## config.mk

```make
export PLATFORM = ihp-sg13g2
export DESIGN_NAME = pc_fetch_unit_flat
export DESIGN_NICKNAME = d
export VERILOG_FILES = /design/src/rtl/pc_fetch_unit_if.sv /design/src/rtl/pc_fetch_unit.sv /design/src/flat_wrapper.sv
export SDC_FILE = /design/constraint.sdc
export NUM_CORES = 1
export LEC_CHECK = 0
export ABC_AREA = 1
export BUFFER_PORTS_ARGS = -buffer_cell sg13g2_buf_4
export CAP_MARGIN = 20
export CORE_ASPECT_RATIO = 2
export CORE_MARGIN = 35
export CORE_UTILIZATION = 30
export CTS_BUF_LIST = sg13g2_buf_16
export DETAILED_ROUTE_END_ITERATION = 8
export GPL_ROUTABILITY_DRIVEN = 0
export PLACE_DENSITY = 0.49
export SYNTH_ARGS = -nofsm -noshare
export SYNTH_HDL_FRONTEND = slang
export SYNTH_SLANG_ARGS = --single-unit
```

## constraint.sdc

```tcl
create_clock -name clk -period 3.7 [get_ports clk]
set_clock_uncertainty 0.05 [all_clocks]
set_input_delay 0.37 -clock clk [delete_from_list [all_inputs] [get_ports clk]]
set_output_delay 0.37 -clock clk [all_outputs]
set_load 0.05 [all_outputs]
```

## src/rtl/pc_fetch_unit_if.sv

```systemverilog
// Fetch-unit bus: redirect/stall controls, instruction-memory handshake and IF/ID outputs.
// master = fetch unit, slave = surrounding core / memory side.
interface pc_fetch_unit_if;
    logic        stall;
    logic        redirect;
    logic [15:0] redirect_pc;
    logic        imem_req;
    logic [15:0] imem_addr;
    logic        imem_rdy;
    logic [15:0] imem_data;
    logic        if_valid;
    logic [15:0] if_instr;
    logic [15:0] if_pc;
    logic [15:0] if_pc_plus2;
    logic        halted;

    modport master (
        input  stall, redirect, redirect_pc, imem_rdy, imem_data,
        output imem_req, imem_addr, if_valid, if_instr, if_pc, if_pc_plus2, halted
    );

    modport slave (
        output stall, redirect, redirect_pc, imem_rdy, imem_data,
        input  imem_req, imem_addr, if_valid, if_instr, if_pc, if_pc_plus2, halted
    );
endinterface

```

## src/rtl/pc_fetch_unit.sv

```systemverilog
// PC register and fetch sequencer: one outstanding imem request, one-entry skid buffer,
// redirect flush with in-flight response discard, and HLT detection.
module pc_fetch_unit #(
    parameter logic [15:0] RESET_PC    = 16'h0000,
    parameter logic [3:0]  HALT_OPCODE = 4'hF
) (
    input  logic              clk,
    input  logic              rst_n,
    pc_fetch_unit_if.master   bus
);
    typedef enum logic [1:0] {S_FETCH, S_WAIT, S_HALT} state_t;

    state_t      r_state;
    state_t      w_state_nxt;
    logic [15:0] r_pc;
    logic        r_if_valid;
    logic [15:0] r_if_instr;
    logic [15:0] r_if_pc;
    logic [15:0] r_if_pc_plus2;
    logic        r_halted;
    logic        r_skid_valid;
    logic [15:0] r_skid_instr;
    logic [15:0] r_skid_pc;
    logic        r_discard;

    logic        w_req;
    logic        w_accept;
    logic        w_ifid_ready;
    logic        w_outstanding;
    logic        w_is_hlt;
    logic [15:0] w_pc_plus2;

    always_comb begin
        w_state_nxt   = r_state;
        w_outstanding = (r_state == S_WAIT) || r_discard;
        w_ifid_ready  = !bus.stall || !r_if_valid;
        w_pc_plus2    = r_pc + 16'd2;
        w_is_hlt      = (bus.imem_data[15:12] == HALT_OPCODE);
        w_accept      = (r_state == S_WAIT) && bus.imem_rdy && !r_discard && !bus.redirect;
        // A full skid buffer may drain and be replaced by a new request in the same cycle.
        w_req         = (r_state == S_FETCH) && !bus.redirect && !r_discard &&
                        (!r_skid_valid || w_ifid_ready);

        if (bus.redirect) begin
            w_state_nxt = S_FETCH;
        end else begin
            case (r_state)
                S_FETCH: if (w_req) w_state_nxt = S_WAIT;
                S_WAIT:  if (bus.imem_rdy) w_state_nxt = w_is_hlt ? S_HALT : S_FETCH;
                S_HALT:  w_state_nxt = S_HALT;
                default: w_state_nxt = S_FETCH;
            endcase
        end
    end

    always_ff @(posedge clk or negedge rst_n) begin
        if (!rst_n) begin
            r_state       <= S_FETCH;
            r_pc          <= RESET_PC;
            r_if_valid    <= 1'b0;
            r_if_instr    <= '0;
            r_if_pc       <= '0;
            r_if_pc_plus2 <= '0;
            r_halted      <= 1'b0;
            r_skid_valid  <= 1'b0;
            r_skid_instr  <= '0;
            r_skid_pc     <= '0;
            r_discard     <= 1'b0;
        end else begin
            r_state <= w_state_nxt;
            if (bus.redirect) begin
                r_pc         <= {bus.redirect_pc[15:1], 1'b0};
                r_if_valid   <= 1'b0;
                r_skid_valid <= 1'b0;
                r_halted     <= 1'b0;
                // A response arriving in the redirect cycle is itself the dropped one.
                r_discard    <= w_outstanding && !bus.imem_rdy;
            end else begin
                if (r_discard && bus.imem_rdy) r_discard <= 1'b0;
                if (w_accept) begin
                    r_pc <= w_pc_plus2;
                    if (w_is_hlt) r_halted <= 1'b1;
                end
                if (w_ifid_ready) begin
                    if (r_skid_valid) begin
                        r_if_valid    <= 1'b1;
                        r_if_instr    <= r_skid_instr;
                        r_if_pc       <= r_skid_pc;
                        r_if_pc_plus2 <= r_skid_pc + 16'd2;
                        r_skid_valid  <= 1'b0;
                    end else if (w_accept) begin
                        r_if_valid    <= 1'b1;
                        r_if_instr    <= bus.imem_data;
                        r_if_pc       <= r_pc;
                        r_if_pc_plus2 <= w_pc_plus2;
                    end else begin
                        r_if_valid    <= 1'b0;
                    end
                end else if (w_accept) begin
                    r_skid_valid <= 1'b1;
                    r_skid_instr <= bus.imem_data;
                    r_skid_pc    <= r_pc;
                end
            end
        end
    end

    // Request is gated by reset so the bus is quiet the instant rst_n falls.
    assign bus.imem_req    = w_req && rst_n;
    assign bus.imem_addr   = r_pc;
    assign bus.if_valid    = r_if_valid;
    assign bus.if_instr    = r_if_instr;
    assign bus.if_pc       = r_if_pc;
    assign bus.if_pc_plus2 = r_if_pc_plus2;
    assign bus.halted      = r_halted;
endmodule

```

## src/flat_wrapper.sv

```systemverilog
// flat-port wrapper written by rule: the top's interface ports become plain ports
module pc_fetch_unit_flat 
#(
    parameter logic [15:0] RESET_PC    = 16'h0000,
    parameter logic [3:0]  HALT_OPCODE = 4'hF
)
  (clk, rst_n, bus_stall, bus_redirect, bus_redirect_pc, bus_imem_rdy, bus_imem_data, bus_imem_req, bus_imem_addr, bus_if_valid, bus_if_instr, bus_if_pc, bus_if_pc_plus2, bus_halted);
  pc_fetch_unit_if bus_i ();
  input  logic clk;
  input  logic rst_n;
  input wire logic [$bits(bus_i.stall)-1:0] bus_stall;
  input wire logic [$bits(bus_i.redirect)-1:0] bus_redirect;
  input wire logic [$bits(bus_i.redirect_pc)-1:0] bus_redirect_pc;
  input wire logic [$bits(bus_i.imem_rdy)-1:0] bus_imem_rdy;
  input wire logic [$bits(bus_i.imem_data)-1:0] bus_imem_data;
  output wire logic [$bits(bus_i.imem_req)-1:0] bus_imem_req;
  output wire logic [$bits(bus_i.imem_addr)-1:0] bus_imem_addr;
  output wire logic [$bits(bus_i.if_valid)-1:0] bus_if_valid;
  output wire logic [$bits(bus_i.if_instr)-1:0] bus_if_instr;
  output wire logic [$bits(bus_i.if_pc)-1:0] bus_if_pc;
  output wire logic [$bits(bus_i.if_pc_plus2)-1:0] bus_if_pc_plus2;
  output wire logic [$bits(bus_i.halted)-1:0] bus_halted;
  assign bus_i.stall = bus_stall;
  assign bus_i.redirect = bus_redirect;
  assign bus_i.redirect_pc = bus_redirect_pc;
  assign bus_i.imem_rdy = bus_imem_rdy;
  assign bus_i.imem_data = bus_imem_data;
  assign bus_imem_req = bus_i.imem_req;
  assign bus_imem_addr = bus_i.imem_addr;
  assign bus_if_valid = bus_i.if_valid;
  assign bus_if_instr = bus_i.if_instr;
  assign bus_if_pc = bus_i.if_pc;
  assign bus_if_pc_plus2 = bus_i.if_pc_plus2;
  assign bus_halted = bus_i.halted;
  pc_fetch_unit #(.RESET_PC(RESET_PC), .HALT_OPCODE(HALT_OPCODE)) u_core (.clk(clk), .rst_n(rst_n), .bus(bus_i));
endmodule
```

# Word-level counts from Yosys, hierarchy flattened
# Index checks and enable logic that the tools add are counted.
[op_classes] n_addsub=2 n_mul=0 n_div=0 order_cmp=0 eq_ne=5 shifts=0 mux=24 n_bitwise=2 n_reduce_logical=29
[op_table] operator="$mux 16" count=7
[op_table] operator="$add 16x2->16 const B" count=2
[op_table] operator="$mux 1" count=12
[op_table] operator="$reduce_bool 2->1" count=5
[op_table] operator="$logic_and 1x1->1" count=9
[op_table] operator="$mux 2" count=4
[op_table] operator="$logic_not 1->1" count=6
[op_table] operator="$pmux 2 s3" count=1
[op_table] operator="$reduce_and 3->1" count=2
[op_table] operator="$eq 4x4->1 const B" count=1
[op_table] operator="$reduce_and 2->1" count=2
[op_table] operator="$logic_or 1x1->1" count=3
[op_table] operator="$ne 3x2->1 const B" count=1
[op_table] operator="$ne 3x3->1 const B" count=1
[op_table] operator="$reduce_bool 3->1" count=1
[op_table] operator="$eq 2x1->1 const B" count=1
[op_table] operator="$eq 2x2->1 const B" count=1
[op_table] operator="$logic_not 2->1" count=1
[op_table] operator="$not 1->1" count=2
[word_totals] regBits=102 latch_bits=0 mem_bits_rw=0 romBits=0 input_bits=37 out_inout_bits=67 word_cells=73 n_memories=0

# Depth between registers and ports, before layout
# Gate-level depths: netlist (run 1).
[depth] ltp_word=8 depth_mapped=12 depth_no_buf=11

# Worst setup path after synthesis (run 1)
# OpenSTA, ideal clock, no wires.
[synth_timing] kind="reg-to-reg" start="register u_core.r_pc[2] (netlist: u_core.bus.imem_addr[2])" end="register u_core.r_pc[15] (netlist: u_core.bus.imem_addr[15])" setup_time_ns=0.127 t_arrival_ns=1.562 required_ns=3.523 slack_ns=1.961 stages_incl_launch_ff=10 n_path_buf=0 period_less_slack_ns=1.739 cell_sequence="dfrbpq_1 -> nand2_2 -> nor3_2 -> nand4_1 -> nor3_2 -> nand3_1 -> nor3_2 -> nand3_1 -> and2_1 -> o21ai_1"
[synth_between] elab_chain_len=3
[synth_rtl] item="from (decl)" line_no="pc_fetch_unit.sv:15" rtl="logic [15:0] r_pc;"
[synth_rtl] item="from (signal assigned)" line_no="pc_fetch_unit.sv:72" rtl="r_pc <= {bus.redirect_pc[15:1], 1'b0};"
[synth_rtl] item="from (signal assigned)" line_no="pc_fetch_unit.sv:81" rtl="r_pc <= w_pc_plus2;"
[synth_rtl] item="$add 16x2->16" line_no="pc_fetch_unit.sv:37" rtl="w_pc_plus2 = r_pc + 16'd2;"
[synth_rtl] item="$mux 16" line_no="pc_fetch_unit.sv:80" rtl="if (w_accept) begin"
[synth_rtl] item="$mux 16" line_no="pc_fetch_unit.sv:71" rtl="if (bus.redirect) begin"
# Every way passes these cells. The select of a mux whose other input is x is not followed.
# A chain may end at the register's enable or synchronous reset.

# Final worst setup path (run 1)
[layout_timing] start="input bus_redirect" end="register u_core.r_if_instr[5] (netlist: u_core.bus.if_instr[5])"
[layout_between] elab_chain_len=4 elab_cells_between_ends=5 cone_classes="bitwise: 1; reduce/logical: 4"
[layout_rtl] item="from (decl)" line_no="flat_wrapper.sv:12" rtl="input wire logic [$bits(bus_i.redirect)-1:0] bus_redirect;"
[layout_rtl] item="$logic_not 1->1" line_no="pc_fetch_unit.sv:39" rtl="w_accept = (r_state == S_WAIT) && bus.imem_rdy && !r_discard && !bus.redirect;"
[layout_rtl] item="$logic_and 1x1->1" line_no="pc_fetch_unit.sv:39"
[layout_rtl] item="$reduce_bool 2->1 (no source line)"
[layout_rtl] item="$reduce_and 3->1 (no source line) *"
[layout_rtl] item="to (signal assigned)" line_no="pc_fetch_unit.sv:87" rtl="r_if_instr <= r_skid_instr;"
[layout_rtl] item="to (signal assigned)" line_no="pc_fetch_unit.sv:93" rtl="r_if_instr <= bus.imem_data;"
[layout_rtl] item="to (decl)" line_no="pc_fetch_unit.sv:17" rtl="logic [15:0] r_if_instr;"
# Every way passes the cells marked *; elsewhere a longest branch is shown, timed or not.

==> results of run 1 <==
-- how the worst min path moves through the flow --
stage                                         to  slack, ps
after floorplan           u_core.r_skid_instr[0]        220
after global placement    u_core.r_skid_instr[8]        230
after detailed placement  u_core.r_skid_instr[0]        230
after CTS                       u_core.r_discard        220
after global routing            u_core.r_discard        210
final                           u_core.r_discard        240
-- metal layers --
layer | vias up | GRT usage
Metal1 | 2061 | -
Metal2 | 1752 | 0.1152
Metal3 | 45 | 0.07117
Metal4 | 0 | 0
Metal5 | - | 0
-- flip-flops by register name, summed over array words and instances (netlist names) --
| register | cells |
|---|---|
| u_core.bus.if_instr | 16 |
| u_core.r_skid_pc | 15 |
| u_core.r_skid_instr | 16 |
| u_core.r_skid_valid | 1 |
| u_core.bus.if_pc_plus2 | 15 |
| u_core.bus.if_valid | 1 |
| u_core.bus.imem_addr | 15 |
| u_core.bus.if_pc | 15 |
| u_core.bus.halted | 1 |
| u_core.r_state | 2 |
| u_core.r_discard | 1 |
-- kinds of logic after synthesis --
group | synth area share
muxes | 0.06547
DFF | 0.5589
xor gates and xnor gates | 0.02534
and+or+nand+nor | 0.1419
AOI/OAI and AO/OA | 0.1395
buffers and inverters | 0.06801
other | 0.0008448
-- power breakdown --
group	total (µW)	internal (µW)	switching, µW
Clock	1010	675	336
Combinational	963	369	593
Sequential	1920	1800	114
-- cell type report --
type / count / area, µm² / share of cell area
Sequential cell: 98 / 4801 / 0.4372
Clock buffer: 17 / 771.1 / 0.07023
Inverter: 58 / 319.3 / 0.02908
Clock inverter: 14 / 76.20 / 0.006940
Tie cell: 3 / 21.77 / 0.001983
Timing Repair Buffer: 148 / 1793 / 0.1633
Multi-Input combinational cell: 325 / 3199 / 0.2913
-- through the flow --
step | area (µm²) | instances | total power [µW] | utilization
6_report | 10980 | 663 | 3891 | 0.3920
5_1_grt | 10980 | 663 | 4052 | 0.3920
4_1_cts | 10980 | 663 | 3950 | 0.3920
3_5_place_dp | 10130 | 632 | 2922 | 0.3618
3_3_place_gp | 10130 | 632 | 2915 | 0.3618
2_1_floorplan | 8606 | 515 | 2486 | -
-- placed cells by master (no fill, tap or decap) --
master and n:
nand3_1 17, nor4_1 1, and2_1 1, a21o_1 1, nor2_1 6, nand2_2 3
o21ai_1 99, or2_1 2, buf_4 99, xor2_1 2, tielo 3, buf_1 49
nor2b_1 3, a21oi_1 15, nor3_2 6, nand4_1 3, nand2b_1 4, buf_16 17
inv_2 2, dfrbpq_1 98, mux2_1 31, xnor2_1 13, a22oi_1 14, inv_1 70
nand2_1 103, nor3_1 1
==> flow_summary.ini, run 1 <==
[status]
status = complete, but fails checks
violations = fanout limit

[sta]
fin_hold_ws_ps = 235.0
final.setup.worst_slack_ps = 1566
drv_fanout = 1
clock.fmax_ghz = 0.4687
slew_headroom = 0.8552
fin_crit_ps = 2134
fin_crit_sh = 0.5767
worstMarginPinSlew_ps = 363.0
slew_violations = 0
final-hold-violation-count = 0
finalSetupViolCount = 0
setup_tns_ps = 0
rsz0062_at_grt = false

[synth]
synth-seq-area-share = 0.5589
ys_ff_latch = 98
yosys_warnings = 1
syn-cell-area_mm2 = 0.008591
syn-mean-instance-area_um2 = 16.75
synthDistinctLibCells = 27
synth_area_leader_cell = dfrbpq_1
syn_inst = 513
synth_top_area_frac = 0.5589
synth_area_leaders = dfrbpq_1, o21ai_1, nand2_1
yosys-top-cells-count = nand2_1, o21ai_1, dfrbpq_1
yosysMostFrequentCell = nand2_1
ys_dominant_reg_cell = dfrbpq_1

[setup_path]
critPathCaptureType = register
reg2reg_slack_ps = 1580
cp_slowest_stage_delay_ps = 300
r2r-end = u_core.bus.if_instr[5]
worstPathMaxFanout = 8
crit_path_start_kind = input port
worstPathRequired_ps = 3750
path_class = input port to register
critPathTopFamily = buffers and inverters
worstPathArrival_ps = 2180
reg2reg_from = u_core.r_state[0]
crit_slowest_cell = nor2_1
crit_cells = 10
r2r_cells = 10
crit_buf_inv = 4
crit_end = u_core.bus.if_instr[5]
crit_chain = buf_4 -> nor3_1 -> nand2_1 -> nor2_1 -> inv_1 -> o21ai_1 -> nand2_1 -> buf_1 -> buf_1 -> mux2_1
cp-startpoint = bus_redirect

[layout]
fillCellCount = 1779
drive_gt1_frac = 0.1916
n_antenna_cell = 0
final_nets = 688
area_growth_pct = 27.81

[floorplan]
die_width_um = 189.7
nWellTaps = 0
die_h_um = 309.3
rows = 62
start_util = 0.3067
dieArea_mm2 = 0.05867
core_area_mm2 = 0.02801
ios = 104

[placed_design]
io_buffers = 99
dp_hpwl_mm = 16.02
dp_slack_ps = 1280

[global_route]
grt_pass1_wl_mm = 29.38
grtUsageTotal = 0.04542
grt_overflow = 0
grt_pass1_vias = 4043
grt_max_degree = 17
antenna_found_initial = 0

[hold_path]
worstHoldPathType = input port to register
holdCritStartpoint = bus_imem_rdy
hold_depth = 2

[cts]
numClockSinks = 98
ctsHoldBuffers = 0
root_buffer = buf_16
cts_htree_levels = 4
cts.repair.resized = 0
cts_tree = built
cts_buffer_depth = 2
post-cts-setup-buffer-count = 0
clk_latency_ps = 220
clkSlewWorstSetupHoldPaths_ps = 30
numCtsBuffers = 17

[detailed_routing]
top_layer_used = Metal4
dr.pass1.iters = 4
wl_metal2_mm = 10.67
ant_nets = 0
drt-wirelength-per-cell_um = 30.01
wl_metal4_um = 269
dr.first_iter.drc_count = 159
vias = 3858
dr_wl_metal3_mm = 8.958
routed_wl_mm = 19.89
vias_per_cell = 5.819
drc = 0

[power_and_ir_drop]
p_per_area_mw_per_mm2 = 354.4
ir_worst_vdd_v = 0.004148
p_leak_uw = 1.131

[job]
drv_cap = 0
Note: power is estimated with default switching activity, not from simulation.
==> run 2, diff against run 1 <==
--- a/config.mk
+++ b/config.mk
@@ -14,7 +14,7 @@
 export CTS_BUF_LIST = sg13g2_buf_16
 export DETAILED_ROUTE_END_ITERATION = 8
 export GPL_ROUTABILITY_DRIVEN = 0
-export PLACE_DENSITY = 0.49
+export PLACE_DENSITY = 0.51
 export SYNTH_ARGS = -nofsm -noshare
 export SYNTH_HDL_FRONTEND = slang
 export SYNTH_SLANG_ARGS = --single-unit
==> constraint.sdc (replaced) <==
create_clock -name clk -period 1.95 [get_ports clk]
set_clock_uncertainty 0.05 [all_clocks]
set_input_delay 0.195 -clock clk [delete_from_list [all_inputs] [get_ports clk]]
set_output_delay 0.195 -clock clk [all_outputs]
set_load 0.05 [all_outputs]
==> run 2 against run 1 <==
The run still ends with fanout limit unresolved; sequential share of layout area down 0.51 points; sequential cell count unchanged; total power up 90%; cell count up 2.0%; critical path depth unchanged; register-to-register slack worse by 1400 ps; worst hold slack worse by 170 ps; utilization up 0.47 points; setup slack worse by 1300 ps; combinational power up 90%; largest power group unchanged.
==> flow_summary.ini, run 2 (synthesized netlist as in run 1, its figures left out) <==
[setup_path]
cp_slowest_stage_delay_ps = 240
critPathCaptureType = register
path_common_cell = nor3_2
worstPathRequired_ps = 2000
r2r-end = u_core.bus.if_pc_plus2[14]
crit_buf_inv = 0
crit_slowest_cell = nand4_1
reg2reg_from = u_core.bus.imem_addr[2]
crit_chain = nand2_2 -> nor3_2 -> nand4_1 -> nor3_2 -> nand3_1 -> nor3_2 -> xnor2_1 -> nand2_2 -> nand3_1 -> nand2_1
worstPathArrival_ps = 1770
critPathTopFamily = simple AND/OR/NAND/NOR gates
r2r_cells = 10
crit_path_start_kind = register
path_class = register to register
crit_cells = 10
reg2reg_slack_ps = 230
worstPathMaxFanout = 5

[cts]
clkSlewWorstSetupHoldPaths_ps = 30
clk_latency_ps = 210
root_buffer = buf_16
numCtsBuffers = 17
cts_buffer_depth = 2
cts_htree_levels = 4
cts_tree = built
numClockSinks = 98

[detailed_routing]
dr.pass1.iters = 4
vias = 3859
wl_metal4_um = 218
dr.first_iter.drc_count = 147
drt-wirelength-per-cell_um = 29.40
vias_per_cell = 5.709
wl_metal2_mm = 10.94
ant_nets = 0
routed_wl_mm = 19.88
dr_wl_metal3_mm = 8.712
drc = 0
top_layer_used = Metal4

[floorplan]
rows = 62
die_h_um = 309.3
die_width_um = 189.7
dieArea_mm2 = 0.05867
start_util = 0.3067
nWellTaps = 0
ios = 104
core_area_mm2 = 0.02801

[job]
drv_cap = 0

[global_route]
grt_overflow = 0
grt_max_degree = 17
grt_pass1_vias = 4065
antenna_found_initial = 0
grt_pass1_wl_mm = 29.12
grtUsageTotal = 0.04519

[layout]
mostFrequentLayoutCell = nand2_1
n_antenna_cell = 0
final_area_mm2 = 0.01111
post-route-util = 0.3967
fillCellCount = 1772
final_nets = 701
multi_input_area_mm2 = 0.003199
seqCellArea_mm2 = 0.004801
area_growth_pct = 29.33
layout_common_cells = nand2_1, buf_4, o21ai_1
drive_gt1_frac = 0.2086

[sta]
setup_tns_ps = 0
final-hold-violation-count = 0
fin_crit_ps = 1723
slew_headroom = 0.8448
finalSetupViolCount = 0
slew_violations = 0
final.setup.worst_slack_ps = 226.6
drv_fanout = 1
rsz0062_at_grt = false
clock.fmax_ghz = 0.5802
worstMarginPinSlew_ps = 389.1
fin_crit_sh = 0.8838

[power_and_ir_drop]
ir_worst_vdd_v = 0.01187
p_total_uw = 7385
p_leak_uw = 1.126
p_per_area_mw_per_mm2 = 664.6

[status]
status = complete, but fails checks
violations = fanout limit

[hold_path]
worstHoldPathType = input port to register
holdCritStartpoint = bus_imem_rdy
hold_depth = 2
hold_end = u_core.r_discard

[placed_design]
dp_hpwl_mm = 16.13
dp_slack_ps = 136.4
placed_area_mm2 = 0.01026
io_buffers = 99
run 2: changes by cell type in the layout (fill, tap and decap cells not counted):
cell   previous run  this run
buf_4            99       101
buf_2             0        12
buf_1            49        48
run 2: per-stage QoR:
stage,hold slack [ps],instances
after global routing,51.09,676
after CTS,47.04,675
after detailed placement,232.9,644
after floorplan,197.7,515
after global placement,228.8,644
final,64.59,676
run 2: area by class of cell:
class | count | share of cell area
clock buffer | 17 | 0.06940
clock inverter | 14 | 0.006858
inverter | 58 | 0.02874
multi-input combinational | 325 | 0.2879
sequential | 98 | 0.4321
tie | 3 | 0.001960
timing repair buffer | 161 | 0.1731
run 2: repair_timing:
item | in CTS | in global routing
hold buffers | 0 | 0
resized for setup | 0 | 0
setup buffers | 0 | 1
setup endpoints to repair | 0 | 1
run 2: worst max-delay path by stage:
stage / start / end / slack, ps
detailed placement: u_core.bus.imem_addr[1] / u_core.bus.if_pc_plus2[14] / 140
CTS: u_core.bus.imem_addr[1] / u_core.bus.if_pc_plus2[14] / 160
global route: u_core.r_skid_pc[2] / u_core.bus.if_pc_plus2[14] / 70
floorplan: u_core.bus.imem_addr[2] / u_core.bus.imem_addr[15] / 210
finish: u_core.bus.imem_addr[2] / u_core.bus.if_pc_plus2[14] / 230
global placement: u_core.bus.imem_addr[2] / u_core.bus.if_pc_plus2[14] / 200
run 2: worst reg2reg max path: stages (launching register included):
cell	delay (ps)
dfrbpq_1	230
nand2_2	100
nor3_2	150
nand4_1	240
nor3_2	160
nand3_1	180
nor3_2	150
xnor2_1	160
nand2_2	70
nand3_1	60
nand2_1	50
run 2: report_power, final:
part	switching, µW	total [µW]	internal (µW)
combinational	1130	1830	705
sequential	218	3640	3420
clock	631	1910	1280
total	1980	7390	5410
run 2: layer usage:
layer / track usage / vias up
Metal1: - / 2085
Metal2: 0.1153 / 1740
Metal3: 0.07029 / 34
Metal4: 0 / 0
Metal5: 0 / -
==> run 3, diff against run 2 <==
--- a/config.mk
+++ b/config.mk
@@ -6,7 +6,7 @@
 export NUM_CORES = 1
 export LEC_CHECK = 0
 export ABC_AREA = 1
-export BUFFER_PORTS_ARGS = -buffer_cell sg13g2_buf_4
+export BUFFER_PORTS_ARGS = -buffer_cell sg13g2_buf_2
 export CAP_MARGIN = 20
 export CORE_ASPECT_RATIO = 2
 export CORE_MARGIN = 35
@@ -14,7 +14,8 @@
 export CTS_BUF_LIST = sg13g2_buf_16
 export DETAILED_ROUTE_END_ITERATION = 8
 export GPL_ROUTABILITY_DRIVEN = 0
-export PLACE_DENSITY = 0.51
+export PLACE_DENSITY = 0.59
+export SKIP_CTS_REPAIR_TIMING = 1
 export SYNTH_ARGS = -nofsm -noshare
 export SYNTH_HDL_FRONTEND = slang
 export SYNTH_SLANG_ARGS = --single-unit
==> run 3 against run 2 <==
The flow still finishes with violations (fanout limit); register-to-register slack got worse by 30 ps; maximum frequency decreased by 2.0%; combinational power fell by 9.8%; via count is 1.2% higher; routed wire length up 3.5%; first-iteration DRC count rose by 37%; global-route usage grew 0.21 points; sequential power is essentially flat; utilization fell by 2.0 points; die area stayed put; worst hold slack worse by 6.8 ps; largest power group unchanged.
==> flow_summary.ini, run 3 (synthesized netlist as in run 1, its figures left out) <==
[power_and_ir_drop]
internal-power_uw = 5208
power.switching_uw = 1980
ir_worst_vdd_v = 0.01358
p_per_area_mw_per_mm2 = 681.9
p_leak_uw = 1.143
switching_share = 0.2754
combPwrFrac = 0.230
seq_power_share = 0.504
p_clk_frac = 0.266

[detailed_routing]
wl_metal2_mm = 11.79
routed_wl_mm = 20.57
drt-wirelength-per-cell_um = 30.56
vias_per_cell = 5.802
ant_nets = 0
top_layer_used = Metal4
dr.pass1.iters = 4
drc = 0
dr_wl_metal3_mm = 8.603
vias = 3905
wl_metal4_um = 167
dr.first_iter.drc_count = 202

[global_route]
grt_pass1_wl_mm = 30.38
antenna_found_initial = 0
grt_max_degree = 17
grt_overflow = 0
grt_pass1_vias = 4187
grtUsageTotal = 0.04733

[sta]
slew_headroom = 0.8509
final.setup.worst_slack_ps = 192.1
finalSetupViolCount = 0
final-hold-violation-count = 0
worstMarginPinSlew_ps = 373.9
fin_crit_ps = 1758
fin_crit_sh = 0.9015
rsz0062_at_grt = false
setup_tns_ps = 0
clock.fmax_ghz = 0.5688
drv_fanout = 1
slew_violations = 0

[floorplan]
ios = 104
die_h_um = 309.3
core_area_mm2 = 0.02801
die_width_um = 189.7
rows = 62
start_util = 0.3067
dieArea_mm2 = 0.05867
nWellTaps = 0

[cts]
numCtsBuffers = 17
cts_tree = built
numClockSinks = 98
cts_htree_levels = 4
clk_latency_ps = 220
cts_buffer_depth = 2
root_buffer = buf_16
clkSlewWorstSetupHoldPaths_ps = 30

[job]
drv_cap = 0

[layout]
layout_common_cells = buf_2, nand2_1, o21ai_1
final_area_mm2 = 0.01054
stdcell_count = 673
fillCellCount = 1828
n_antenna_cell = 0
area_growth_pct = 22.70
mostFrequentLayoutCell = buf_2
drive_gt1_frac = 0.2021
final_nets = 698

[setup_path]
critPathCaptureType = register
worstPathMaxFanout = 5
crit_chain = nand2_2 -> nor3_2 -> nand4_1 -> buf_1 -> nor3_2 -> nand3_1 -> nor3_2 -> xnor2_1 -> nand2_2 -> nand3_1 -> nand2_1
reg2reg_slack_ps = 190
worstPathArrival_ps = 1810
r2r-end = u_core.bus.if_pc_plus2[14]
path_class = register to register
path_common_cell = nor3_2
crit_cells = 11
r2r_cells = 11
crit_slowest_cell = dfrbpq_1
reg2reg_from = u_core.bus.imem_addr[2]
worstPathRequired_ps = 2000
critPathTopFamily = simple AND/OR/NAND/NOR gates
crit_buf_inv = 1
crit_path_start_kind = register
cp_slowest_stage_delay_ps = 240

[status]
status = complete, but fails checks
violations = fanout limit

[placed_design]
io_buffers = 99
dp_hpwl_mm = 16.69
placed_area_mm2 = 0.009694
dp_slack_ps = 218.6
dp.cells = 642

[hold_path]
worstHoldPathType = input port to register
hold_end = u_core.r_discard
holdCritStartpoint = bus_imem_rdy
hold_depth = 2
[run 3: cell count changes in the layout (fill, tap and decap cells not counted), sizes merged]
cell / change
buf: -3
[run 3: layer usage]
layer / vias up / GRT usage
Metal4: 0 / 0
Metal3: 47 / 0.07012
Metal2: 1783 / 0.1252
Metal1: 2075 / -
Metal5: - / 0
[run 3: through the flow]
| step | hold WS (ps) | power [µW] | utilization |
|---|---|---|---|
| 6_report | 57.76 | 7189 | 0.3763 |
| 5_1_grt | 37.98 | 7464 | 0.3763 |
| 4_1_cts | 35.96 | 7274 | 0.3763 |
| 3_5_place_dp | 234.3 | 5343 | 0.3461 |
| 3_3_place_gp | 228.2 | 5314 | 0.3461 |
| 2_1_floorplan | 197.7 | 4717 | - |
[run 3: area by class of cell]
class,count,area (µm²),area share
Clock inverter,14,76.20,0.007229
Inverter,58,319.3,0.03029
Sequential cell,98,4801,0.4554
Clock buffer,17,771.1,0.07315
Tie cell,3,21.77,0.002065
Multi-Input combinational cell,325,3199,0.3034
Timing Repair Buffer,158,1354,0.1284
[run 3: worst max-delay path by stage]
| stage | slack [ps] | start | endpoint |
|---|---|---|---|
| 3_5_place_dp | 220 | u_core.bus.imem_addr[2] | u_core.bus.if_pc_plus2[15] |
| 4_1_cts | 200 | u_core.bus.imem_addr[2] | u_core.bus.imem_addr[15] |
| 3_3_place_gp | 260 | u_core.bus.imem_addr[2] | u_core.bus.if_pc_plus2[15] |
| 2_1_floorplan | 210 | u_core.bus.imem_addr[2] | u_core.bus.imem_addr[15] |
| 6_report | 190 | u_core.bus.imem_addr[2] | u_core.bus.if_pc_plus2[14] |
| 5_1_grt | 20 | u_core.r_skid_pc[2] | u_core.bus.if_pc_plus2[15] |
[run 3: power by group through the flow]
stage          sequential, µW  clock [µW]  combinational (µW)
3_5_place_dp             3640           0                1700
2_1_floorplan            4320           0                 397
5_1_grt                  3670        2020                1780
4_1_cts                  3630        1940                1700
3_3_place_gp             3630           0                1680
6_report                 3620        1910                1650
